==> src/rtl/regfile_pkg.sv <==
// Shared types, default parameters and helpers for the multiport register file.
package regfile_pkg;

  // Bulk-clear engine state
  typedef enum logic [0:0] {
    IDLE  = 1'b0,
    CLEAR = 1'b1
  } state_t;

  // Default geometry, matching the original fixed 16x16 two-read file
  localparam int DEF_DATA_W   = 16;
  localparam int DEF_DEPTH    = 16;
  localparam int DEF_NUM_RD   = 2;
  localparam int DEF_ZERO_REG = 1;

  // LSB position of lane 'port' in a packed multi-port bus of 'width'-bit lanes
  function automatic int port_lsb(input int port, input int width);
    return port * width;
  endfunction

endpackage

==> src/rtl/regfile_rd_port.sv <==
// One registered read port: picks bypass data, masks zero/out-of-range/clearing
// reads, and holds data when not enabled.
module regfile_rd_port
  import regfile_pkg::*;
#(
  parameter int DATA_W   = DEF_DATA_W,
  parameter int DEPTH    = DEF_DEPTH,
  parameter int ZERO_REG = DEF_ZERO_REG,
  parameter int ADDR_W   = $clog2(DEPTH)
)(
  input  logic              clk,
  input  logic              rst_n,
  input  logic              rd_en,
  input  logic [ADDR_W-1:0] rd_addr,
  input  logic [DATA_W-1:0] mem_data,
  input  logic              clearing,
  input  logic              wr_commit,
  input  logic [ADDR_W-1:0] wr_addr,
  input  logic [DATA_W-1:0] wr_data,
  output logic [DATA_W-1:0] rd_data,
  output logic              rd_valid
);

  localparam logic [ADDR_W:0] DEPTH_L = (ADDR_W + 1)'(DEPTH);

  logic              in_range_s;
  logic              is_zero_s;
  logic [DATA_W-1:0] next_data_s;

  assign in_range_s = ({1'b0, rd_addr} < DEPTH_L);
  assign is_zero_s  = (ZERO_REG != 0) && (rd_addr == {ADDR_W{1'b0}});

  // Select the value this port will capture; wr_commit already excludes
  // out-of-range and hardwired-zero addresses, so bypass needs no extra mask
  always_comb begin
    next_data_s = {DATA_W{1'b0}};
    if (clearing) begin
      next_data_s = {DATA_W{1'b0}};
    end else if (!in_range_s || is_zero_s) begin
      next_data_s = {DATA_W{1'b0}};
    end else if (wr_commit && (wr_addr == rd_addr)) begin
      next_data_s = wr_data;
    end else begin
      next_data_s = mem_data;
    end
  end

  // Capture read data on enable; valid tracks the enable one cycle late
  always_ff @(posedge clk or negedge rst_n) begin
    if (!rst_n) begin
      rd_data  <= {DATA_W{1'b0}};
      rd_valid <= 1'b0;
    end else if (rd_en) begin
      rd_data  <= next_data_s;
      rd_valid <= 1'b1;
    end else begin
      rd_valid <= 1'b0;
    end
  end

endmodule

==> src/rtl/regfile_multiport.sv <==
// Parametrised multi-read / single-write register file with write-to-read
// bypass, optional hardwired-zero entry 0 and a sequential bulk-clear engine.
module regfile_multiport
  import regfile_pkg::*;
#(
  parameter  int DATA_W   = DEF_DATA_W,
  parameter  int DEPTH    = DEF_DEPTH,
  parameter  int NUM_RD   = DEF_NUM_RD,
  parameter  int ZERO_REG = DEF_ZERO_REG,
  localparam int ADDR_W   = $clog2(DEPTH)
)(
  input  logic                     clk,
  input  logic                     rst_n,
  input  logic                     wr_en,
  input  logic [ADDR_W-1:0]        wr_addr,
  input  logic [DATA_W-1:0]        wr_data,
  output logic                     wr_ready,
  input  logic [NUM_RD-1:0]        rd_en,
  input  logic [NUM_RD*ADDR_W-1:0] rd_addr,
  output logic [NUM_RD*DATA_W-1:0] rd_data,
  output logic [NUM_RD-1:0]        rd_valid,
  input  logic                     clear_req,
  output logic                     clear_busy
);

  localparam logic [ADDR_W:0]   DEPTH_L = (ADDR_W + 1)'(DEPTH);
  localparam logic [ADDR_W-1:0] LAST_L  = ADDR_W'(DEPTH - 1);

  state_t            state;
  logic [ADDR_W-1:0] sweep_cnt;
  logic [DATA_W-1:0] mem [DEPTH];

  logic wr_in_range_s;
  logic wr_is_zero_s;
  logic wr_commit_s;
  logic clearing_s;

  // Writes are only accepted while idle and not colliding with a clear start
  assign wr_ready      = (state == IDLE) && !clear_req;
  assign wr_in_range_s = ({1'b0, wr_addr} < DEPTH_L);
  assign wr_is_zero_s  = (ZERO_REG != 0) && (wr_addr == {ADDR_W{1'b0}});
  assign wr_commit_s   = wr_en && wr_ready && wr_in_range_s && !wr_is_zero_s;
  assign clearing_s    = (state == CLEAR);

  // Clear-engine FSM: one entry per cycle, busy flag registered alongside state
  always_ff @(posedge clk or negedge rst_n) begin
    if (!rst_n) begin
      state      <= IDLE;
      sweep_cnt  <= {ADDR_W{1'b0}};
      clear_busy <= 1'b0;
    end else begin
      case (state)
        IDLE: begin
          if (clear_req) begin
            state      <= CLEAR;
            sweep_cnt  <= {ADDR_W{1'b0}};
            clear_busy <= 1'b1;
          end else begin
            clear_busy <= 1'b0;
          end
        end
        CLEAR: begin
          if (sweep_cnt == LAST_L) begin
            state      <= IDLE;
            sweep_cnt  <= {ADDR_W{1'b0}};
            clear_busy <= 1'b0;
          end else begin
            sweep_cnt  <= sweep_cnt + {{(ADDR_W-1){1'b0}}, 1'b1};
            clear_busy <= 1'b1;
          end
        end
        default: begin
          state      <= IDLE;
          sweep_cnt  <= {ADDR_W{1'b0}};
          clear_busy <= 1'b0;
        end
      endcase
    end
  end

  // Storage: sweep zeroing takes priority; user writes are blocked while sweeping
  always_ff @(posedge clk or negedge rst_n) begin
    if (!rst_n) begin
      for (int e = 0; e < DEPTH; e++) begin
        mem[e] <= {DATA_W{1'b0}};
      end
    end else if (clearing_s) begin
      mem[sweep_cnt] <= {DATA_W{1'b0}};
    end else if (wr_commit_s) begin
      mem[wr_addr] <= wr_data;
    end else begin
      for (int e = 0; e < DEPTH; e++) begin
        mem[e] <= mem[e];
      end
    end
  end

  for (genvar i = 0; i < NUM_RD; i++) begin : g_rd
    logic [ADDR_W-1:0] addr_s;
    logic [DATA_W-1:0] fetch_s;

    assign addr_s = rd_addr[port_lsb(i, ADDR_W) +: ADDR_W];

    // Storage fetch for this port, guarded so unpopulated addresses never index memory
    always_comb begin
      fetch_s = {DATA_W{1'b0}};
      if ({1'b0, addr_s} < DEPTH_L) begin
        fetch_s = mem[addr_s];
      end else begin
        fetch_s = {DATA_W{1'b0}};
      end
    end

    regfile_rd_port #(
      .DATA_W   (DATA_W),
      .DEPTH    (DEPTH),
      .ZERO_REG (ZERO_REG),
      .ADDR_W   (ADDR_W)
    ) u_rd_port (
      .clk       (clk),
      .rst_n     (rst_n),
      .rd_en     (rd_en[i]),
      .rd_addr   (addr_s),
      .mem_data  (fetch_s),
      .clearing  (clearing_s),
      .wr_commit (wr_commit_s),
      .wr_addr   (wr_addr),
      .wr_data   (wr_data),
      .rd_data   (rd_data[port_lsb(i, DATA_W) +: DATA_W]),
      .rd_valid  (rd_valid[i])
    );
  end

endmodule

==> config.mk <==
export PLATFORM = ihp-sg13g2
export DESIGN_NAME = regfile_multiport
export DESIGN_NICKNAME = d
export VERILOG_FILES = /design/src/rtl/regfile_pkg.sv /design/src/rtl/regfile_rd_port.sv /design/src/rtl/regfile_multiport.sv
export SDC_FILE = /design/constraint.sdc
export NUM_CORES = 1
export LEC_CHECK = 0
export BUFFER_PORTS_ARGS = -buffer_cell sg13g2_buf_2
export CAP_MARGIN = 20
export CORE_UTILIZATION = 62
export DETAILED_ROUTE_END_ITERATION = 10
export HOLD_SLACK_MARGIN = 0.08
export PLACE_DENSITY = 0.85
export SLEW_MARGIN = 5
export SYNTH_ARGS = -nofsm -noshare
export SYNTH_HDL_FRONTEND = slang
export SYNTH_HIERARCHICAL = 1
export SYNTH_SLANG_ARGS = --single-unit
==> constraint.sdc <==
create_clock -name clk -period 1.8 [get_ports clk]
set_input_delay 0.45 -clock clk [delete_from_list [all_inputs] [get_ports clk]]
set_output_delay 0.45 -clock clk [all_outputs]
set_load 0.02 [all_outputs]
==> summary by stage, run 1 <==
Placement
The cell area after placement is 0.0326 mm^2. The congestion estimate from routability-driven global placement came to 0.563. The placed wire-length estimate after detailed placement is 56.9 mm. The port buffer count is 69. Timing analysis after detailed placement gives a worst setup slack of 0.00214 ns.

Cells and area
The antenna cell count is 0. The summed area of non-filler cells in the final layout is 0.0347 mm^2. The post-synthesis to final-layout area growth is 12.0%.

Registers take 0.0145 mm^2. The area taken by multi-input logic gates is 0.0144 mm^2. The number of nets at the end of the flow is 1,859. The final-layout fill cell count is 1,980. The fraction of layout instances using a drive strength above 1 is 0.136.

Global routing
The maximum number of pins on one net before global-route repair is 9. The wire length of the first global-routing pass is 110 mm. The number of global-route vias before repair is 14,000. Global routing finished with a remaining overflow of 0. For this run, the total global-route usage over all layers was measured as 0.144. The initial antenna violation count is 0.

Logic synthesis
sg13g2_dfrbpq_1 takes more of the synthesized area than any other cell. Of the synthesized area, sequential elements account for 0.467. After technology mapping, the gate count stands at 1,582. After synthesis, the mean cell area works out to 19.6 um^2. The cell area that synthesis handed to floorplanning was 0.0309 mm^2.

The number of distinct standard cells referenced by the synthesized netlist is 34. Of the post-synthesis cell area, the dominant cell type holds 0.467. The synthesized flop and latch total is 295.

By area the synthesized netlist is led by sg13g2_dfrbpq_1 (47%), sg13g2_mux4_1 (16%), sg13g2_o21ai_1 (5.6%), sg13g2_nand3_1 (4.5%), sg13g2_mux2_1 (3.8%). The post-synth net total is 1,616. Yosys printed 5 warnings.

Timing
Setup repair after global routing left no endpoint under its margin. At the pin with the least slew margin, the transition time is 0.500 ns. The number of pins with negative max-slew slack in the final report is 0. The number of hold violations in the final report is 0. The maximum clock frequency is 602 MHz. The worst clock skew on the final layout is 0.0111 ns.

The number of max-fanout violations in the final report is 0. The final clock period utilization by the worst path is 0.922. The tightest slew margin relative to the limit is 0.801.

Adding up every negative setup slack in the final design gives 0 ns. The worst path needs 1.66 ns of the cycle, external delays included. The final setup slack of the worst path is 0.140 ns.

Setup violations remaining at the end of the flow were counted as 0.

Clock tree
TritonCTS created 46 clock buffers. The cell chosen for the clock root is sg13g2_buf_8. The number of post-CTS setup repair buffers is 0.

Clock-pin slew was measured on the worst setup and hold paths at 0.03 ns. The number of buffers on the longest clock path is 3. TritonCTS built the clock tree. The source-to-sink clock delay at the later pin of the worst-skew pair is 0.31 ns. Post-CTS repair changed the size of 0 cells. In this run, post-CTS hold repair placed 0 buffers.

In this run the number of H-tree levels came out at 3. The clock net in this run drives a total of 295 sinks.

Worst setup path
In this run the worst path has a maximum fanout of 8. The launching element type of the critical path is a flop. The category of the worst setup path capture point is a flop.

The number of cells on the worst reg-to-reg path is 6. At the worst endpoint, the required time is 1.98 ns. Data arrives at the worst endpoint at 1.84 ns.

The worst setup path is of the reg2reg kind.

Routing
The overall routed net length is 74.8 mm. Summing over every cut layer, the via total after detailed routing is 14,900. The routed wirelength normalized by instance count is 40.9 um. For this run, the detailed router's first-pass iteration total came to 5. The number of remaining DRC errors is 0. The count of nets left with antenna violations once routing finished came out at 0. The vias per cell is 8.15. The number of DRC markers in iteration 0 is 1,463.

Floorplan
The core area is 0.0488 mm^2. The total I/O pin count is 70. The overall die height is 258 um. The well tap count is 0. The initial utilization of the core area, before any placement, comes to 0.634.

The floorplan step defined a die boundary enclosing 0.0668 mm^2. The chip width is 258 um. The standard-cell row count is 58.

Power
The register share of total power is 0.546. The switching power share of the total is 0.219. The static leakage is 1.16 uW. The total power per unit cell area is 540 mW/mm^2. Internal power comes to 14,600 uW. IR analysis of the VDD net gives a maximum drop of 7.95 mV. Of the total power, combinational logic draws 0.159. The clock share of power is 0.295. For this design the total switching power over the nets is 4090 uW.

Worst hold path
The kind of path behind the tightest hold check is reg2reg. Counting instances, the worst hold path has a depth of 1.

Outcome
The flow ran to the end, and the final reports show no timing, DRC or antenna violations.

Flow run
The max-capacitance violation count is 0.
registers in the layout, indices dropped and copies added (netlist names):
signal	cells
g_rd.u_rd_port/rd_valid	2
mem	256
g_rd.u_rd_port/rd_data	32
clearing_s	1
sweep_cnt	4
final cells by class:
type	instances	share of cell area
Sequential cell	295	0.417
Inverter	39	0.00649
Clock buffer	49	0.0585
Timing Repair Buffer	369	0.102
Multi-Input combinational cell	1074	0.416
Clock inverter	1	0.000157
critical path: stages (launching register included):
cell,delay (ns)
sg13g2_dfrbpq_1,0.27
sg13g2_buf_1,0.17
sg13g2_nor2b_1,0.32
sg13g2_nand3_1,0.43
sg13g2_buf_4,0.21
sg13g2_nand3_1,0.07
sg13g2_o21ai_1,0.06
cell usage in the layout (no fill, tap or decap), types with 14 or more instances in the layout:
master and instances:
sg13g2_a22oi_1 67, sg13g2_buf_1 204, sg13g2_buf_16 42, sg13g2_buf_2 119, sg13g2_buf_4 18, sg13g2_buf_8 35, sg13g2_dfrbpq_1 295, sg13g2_inv_1 39
sg13g2_mux2_1 64, sg13g2_mux4_1 128, sg13g2_nand2_1 133, sg13g2_nand2b_1 45, sg13g2_nand3_1 153, sg13g2_nand3b_1 50, sg13g2_nand4_1 47, sg13g2_nor2b_1 93
sg13g2_nor2b_2 14, sg13g2_nor3_1 32, sg13g2_o21ai_1 192
per-stage QoR:
stage / utilization / cells / hold WS (ns) / power [uW]
floorplan: - / 1582 / 0.267 / 12100
global placement: 0.668 / 1777 / 0.281 / 13000
detailed placement: 0.668 / 1777 / 0.281 / 13100
CTS: 0.710 / 1827 / 0.289 / 18600
global route: 0.710 / 1827 / 0.299 / 19100
finish: 0.710 / 1827 / 0.289 / 18700
cells in the mapped netlist:
cell type             number
sg13g2_dfrbpq_1          295
sg13g2_o21ai_1           192
sg13g2_nand3_1           153
sg13g2_nand2_1           133
sg13g2_mux4_1            128
sg13g2_nor2b_1            93
sg13g2_buf_1              75
sg13g2_a22oi_1            67
sg13g2_mux2_1             64
sg13g2_buf_2              55
sg13g2_nand3b_1           50
sg13g2_nand4_1            47
sg13g2_nand2b_1           45
sg13g2_inv_1              38
sg13g2_nor3_1             32
sg13g2_buf_4              24
sg13g2_buf_8              18
sg13g2_nor2b_2            14
sg13g2_and2_1              9
sg13g2_xnor2_1             9
sg13g2_nand2b_2            8
sg13g2_nor2_1              6
sg13g2_nor2_2              5
sg13g2_nor4_2              5
sg13g2_or2_1               5
sg13g2_and3_1              3
sg13g2_xor2_1              2
sg13g2_a21o_1              1
sg13g2_a21oi_1             1
sg13g2_dlygate4sd1_1       1
sg13g2_dlygate4sd2_1       1
sg13g2_inv_8               1
sg13g2_nand2_2             1
sg13g2_nor3_2              1
kinds of logic after synthesis:
| group | Yosys count | synth area share |
|---|---|---|
| and+or+nand+nor | 610 | 0.185 |
| DFF | 295 | 0.467 |
| AOI/OAI and AO/OA | 261 | 0.0805 |
| buffers and inverters | 213 | 0.0669 |
| muxes | 192 | 0.195 |
| xor gates and xnor gates | 11 | 0.00516 |
metal layers:
layer   wire length [um]  vias up  global-route usage
Metal4              7790       53              0.0197
Metal2             34200     7194               0.350
Metal3             32200     1012               0.219
Metal5               671        -             0.00193
Metal1                 -     6631                   -
power by group through the flow:
| stage | sequential, uW | clock [uW] | combinational (uW) |
|---|---|---|---|
| detailed placement | 10200 | 0 | 2870 |
| global placement | 10200 | 0 | 2770 |
| CTS | 10200 | 5490 | 2910 |
| global route | 10200 | 5710 | 3150 |
| floorplan | 10100 | 0 | 2030 |
| finish | 10200 | 5520 | 2980 |
path summary, 6_finish.rpt:
kind	endpoint	slack, ns	startpoint
worst min register to register	mem[242]	0.29	mem[242]
max in group asynchronous	mem[174]	0.82	rst_n
worst max register to register	mem[182]	0.14	clearing_s
min in group asynchronous	mem[89]	0.50	rst_n
worst max-delay path	mem[182]	0.14	clearing_s
worst min-delay path	mem[242]	0.29	mem[242]
No activity file was read; power rests on OpenSTA's default activity.
==> run 2: changes to the inputs <==
CELL_PAD_IN_SITES_DETAIL_PLACEMENT = 1   (was unset)
CELL_PAD_IN_SITES_GLOBAL_PLACEMENT = 1   (was unset)
CORE_UTILIZATION = 52   (was 62)
==> summary by stage, run 2 (same netlist as run 1, synthesis figures left out) <==
Cells and area
Leaving out fill and tap cells, the most frequent cell in the layout is sg13g2_dfrbpq_1. The antenna cell count is 0. The post-layout utilization of the core is 0.597.

The finished layout holds 1,846 standard cells, fillers aside. At the end of the flow, the number of nets in the layout was 1,878. In the final layout, the registers with the most flip-flops are mem x256, g_rd.u_rd_port/rd_data x32, sweep_cnt x4. The fraction of layout instances using a drive strength above 1 is 0.147.

Relative to the synthesized area, the layout overhead comes to 13.5%. The flip-flop count of the largest register, all copies and words added is 256. Leaving out fill and tap cells, the most frequent cells in the layout are sg13g2_dfrbpq_1 (295), sg13g2_buf_1 (200), sg13g2_o21ai_1 (192), sg13g2_nand3_1 (153), sg13g2_nand2_1 (133). mem holds more flip-flops than any other register. The final-layout fill cell count is 3,468.

Floorplan
During I/O placement, the number of pins put on the boundary was 70. The core area is 0.0589 mm^2. For this floorplan the total number of well-tap instances is 0. The starting density of the core is 0.526.

The chip width is 279 um. From bottom edge to top edge, the die measures 279 um. The die footprint is 0.0778 mm^2. The standard-cell row count is 64.

Power
Overall power consumption after layout is estimated at 19,200 uW. The peak supply drop is 10.7 mV. Summed over all cells, the static leakage comes to 1.54 uW.

The total power per unit cell area is 545 mW/mm^2.

Flow run
The tool flagged a number of max-cap violations equal to 0.

Worst hold path
The tightest min-delay check is of the in2reg type.

Global routing
In the global route stage, Metal3 resource usage came out at 0.225. The total global routing overflow is 0. The all-layer global routing usage is 0.154. For this run, global-route usage on Metal4 was measured as 0.0323. Entering global routing, the biggest net connects 9 pins.

The wire length of the first global-routing pass is 134 mm. For this run, global-route usage on Metal2 was measured as 0.376. The initial antenna violation count came to 0. The peak-usage layer in the global routing report is Metal2. The number of global-route vias before repair was 15,500.

Timing
The aggregate negative setup slack is 0 ns. The transition time at the pin with the least slew margin is 0.533 ns. The tightest slew margin relative to the limit is 0.787. The maximum clock frequency is 590 MHz. Across the routed clock network, the largest skew measured is 0.0126 ns. The final number of setup-violating endpoints is 0. The number of pins with negative max-slew slack in the final report was 0. The time the worst path needs with I/O delays and setup is 1.69 ns. The number of hold violations in the final report is 0. Once routing completed, OpenROAD measured the worst setup slack at 0.105 ns. The final clock period utilization by the worst path is 0.942. The number of max-fanout violations in the final report was 0. Setup repair after global routing left no endpoint under its margin.

Clock tree
Buffers inserted to repair hold after CTS numbered 0. The number of buffers on the longest clock path is 3. The number of sinks driven by the clock tree is 295. The clock tree from TritonCTS is built.

The number of gates resized after CTS was 1. In this run, CTS created clock tree buffers numbering 46. The number of post-CTS setup repair buffers is 0. At the later pin of the worst-skew pair, clock insertion delay measures 0.32 ns. The level count of the clock H-tree is 3. The cell chosen for the clock root is sg13g2_buf_8. After clock tree synthesis, the clock-pin slew on the worst setup and hold paths is 0.03 ns.

Routing
After detailed routing, the total wire length is 93.2 mm. After detailed routing, the number of remaining DRC violations is 0. The number of detailed-routing iterations run before antenna repair is 5. After the first detailed-routing iteration, the DRC count stood at 1,664.

Using the TritonRoute via totals, the vias-per-cell ratio works out to 8.58. The number of nets with antenna violations after routing is 0. For this block, the via count after detailed routing is 15,800. The routed wirelength normalized by instance count is 50.5 um.

Worst setup path
The number of cells on the worst reg-to-reg path is 8. In this run the worst setup path terminates at g_rd[0].u_rd_port/rd_data[11]. The startpoint of the worst-slack reg-to-reg timing path is clearing_s.

The critical-path maximum fanout is 8. The launching element type of the critical path is an input port. The worst setup path is captured at a flop. In this run the register-to-register setup slack is 0.15 ns.

In this run the critical register-to-register path is captured at mem[214]. In this run the worst setup path begins at rd_addr[0]. STA puts the critical path data arrival time at 1.88 ns. The data required time of the worst path is 1.99 ns.

The critical path is of the in2reg type.

Placement
Summed over all nets, the half-perimeter wirelength after detailed placement is 65.6 mm. During placement, the flow inserted port buffers numbering 69. Routability-driven placement finished with a final weighted congestion of 0.562. Timing analysis after detailed placement gives a worst setup slack of -0.315 ns. Including well taps, the total number of placed cells is 1,796.

Outcome
The run finished with clean final reports.
run 2: changes by cell type in the layout (fill, tap and decap cells not counted):
cell           previous run  this run
sg13g2_buf_1            204       200
sg13g2_buf_16            42        43
sg13g2_buf_2            119       121
sg13g2_buf_4             18        22
sg13g2_buf_8             35        51
run 2: how the worst min path moves through the flow:
stage                   from  cells past startpoint  slack (ns)                    endpoint
floorplan           mem[240]                      1        0.27                    mem[240]
global placement    mem[250]                      1        0.28                    mem[250]
detailed placement  mem[250]                      1        0.28                    mem[250]
CTS                 rd_en[0]                      1        0.25  g_rd[0].u_rd_port/rd_valid
global route        rd_en[0]                      1        0.24  g_rd[0].u_rd_port/rd_valid
finish              rd_en[0]                      1        0.27  g_rd[0].u_rd_port/rd_valid
run 2: power breakdown:
| group | switching, uW | total, uW | internal [uW] |
|---|---|---|---|
| combinational | 1920 | 3230 | 1310 |
| clock | 2080 | 5670 | 3590 |
| sequential | 487 | 10300 | 9770 |
run 2: through the flow:
stage          hold slack, ns  cell area [um^2]
2_1_floorplan           0.267             30900
3_3_place_gp            0.279             33100
3_5_place_dp            0.284             33100
4_1_cts                 0.251             35100
5_1_grt                 0.245             35100
6_report                0.273             35100
run 2: layer usage:
layer	routed length, um	share of wire
Metal2	43000	0.46
Metal3	38800	0.42
Metal4	10900	0.12
Metal5	420	0.0045
run 2: layout make-up:
cell class	count	area [um^2]	area share
Multi-Input combinational cell	1074	14400	0.411
Inverter	39	225	0.00640
Clock inverter	1	5.44	0.000155
Sequential cell	295	14500	0.411
Clock buffer	49	2030	0.0577
Timing Repair Buffer	388	4000	0.114
run 2: worst max-delay path, stage by stage:
cell and delay, ns:
sg13g2_buf_2 0.16, sg13g2_buf_16 0.13, sg13g2_buf_16 0.07, sg13g2_buf_2 0.19, sg13g2_buf_8 0.14, sg13g2_mux4_1 0.25, sg13g2_a22oi_1 0.15, sg13g2_nand2_1 0.09
sg13g2_inv_1 0.04, sg13g2_nor3_1 0.05, sg13g2_o21ai_1 0.06, sg13g2_nand3_1 0.09
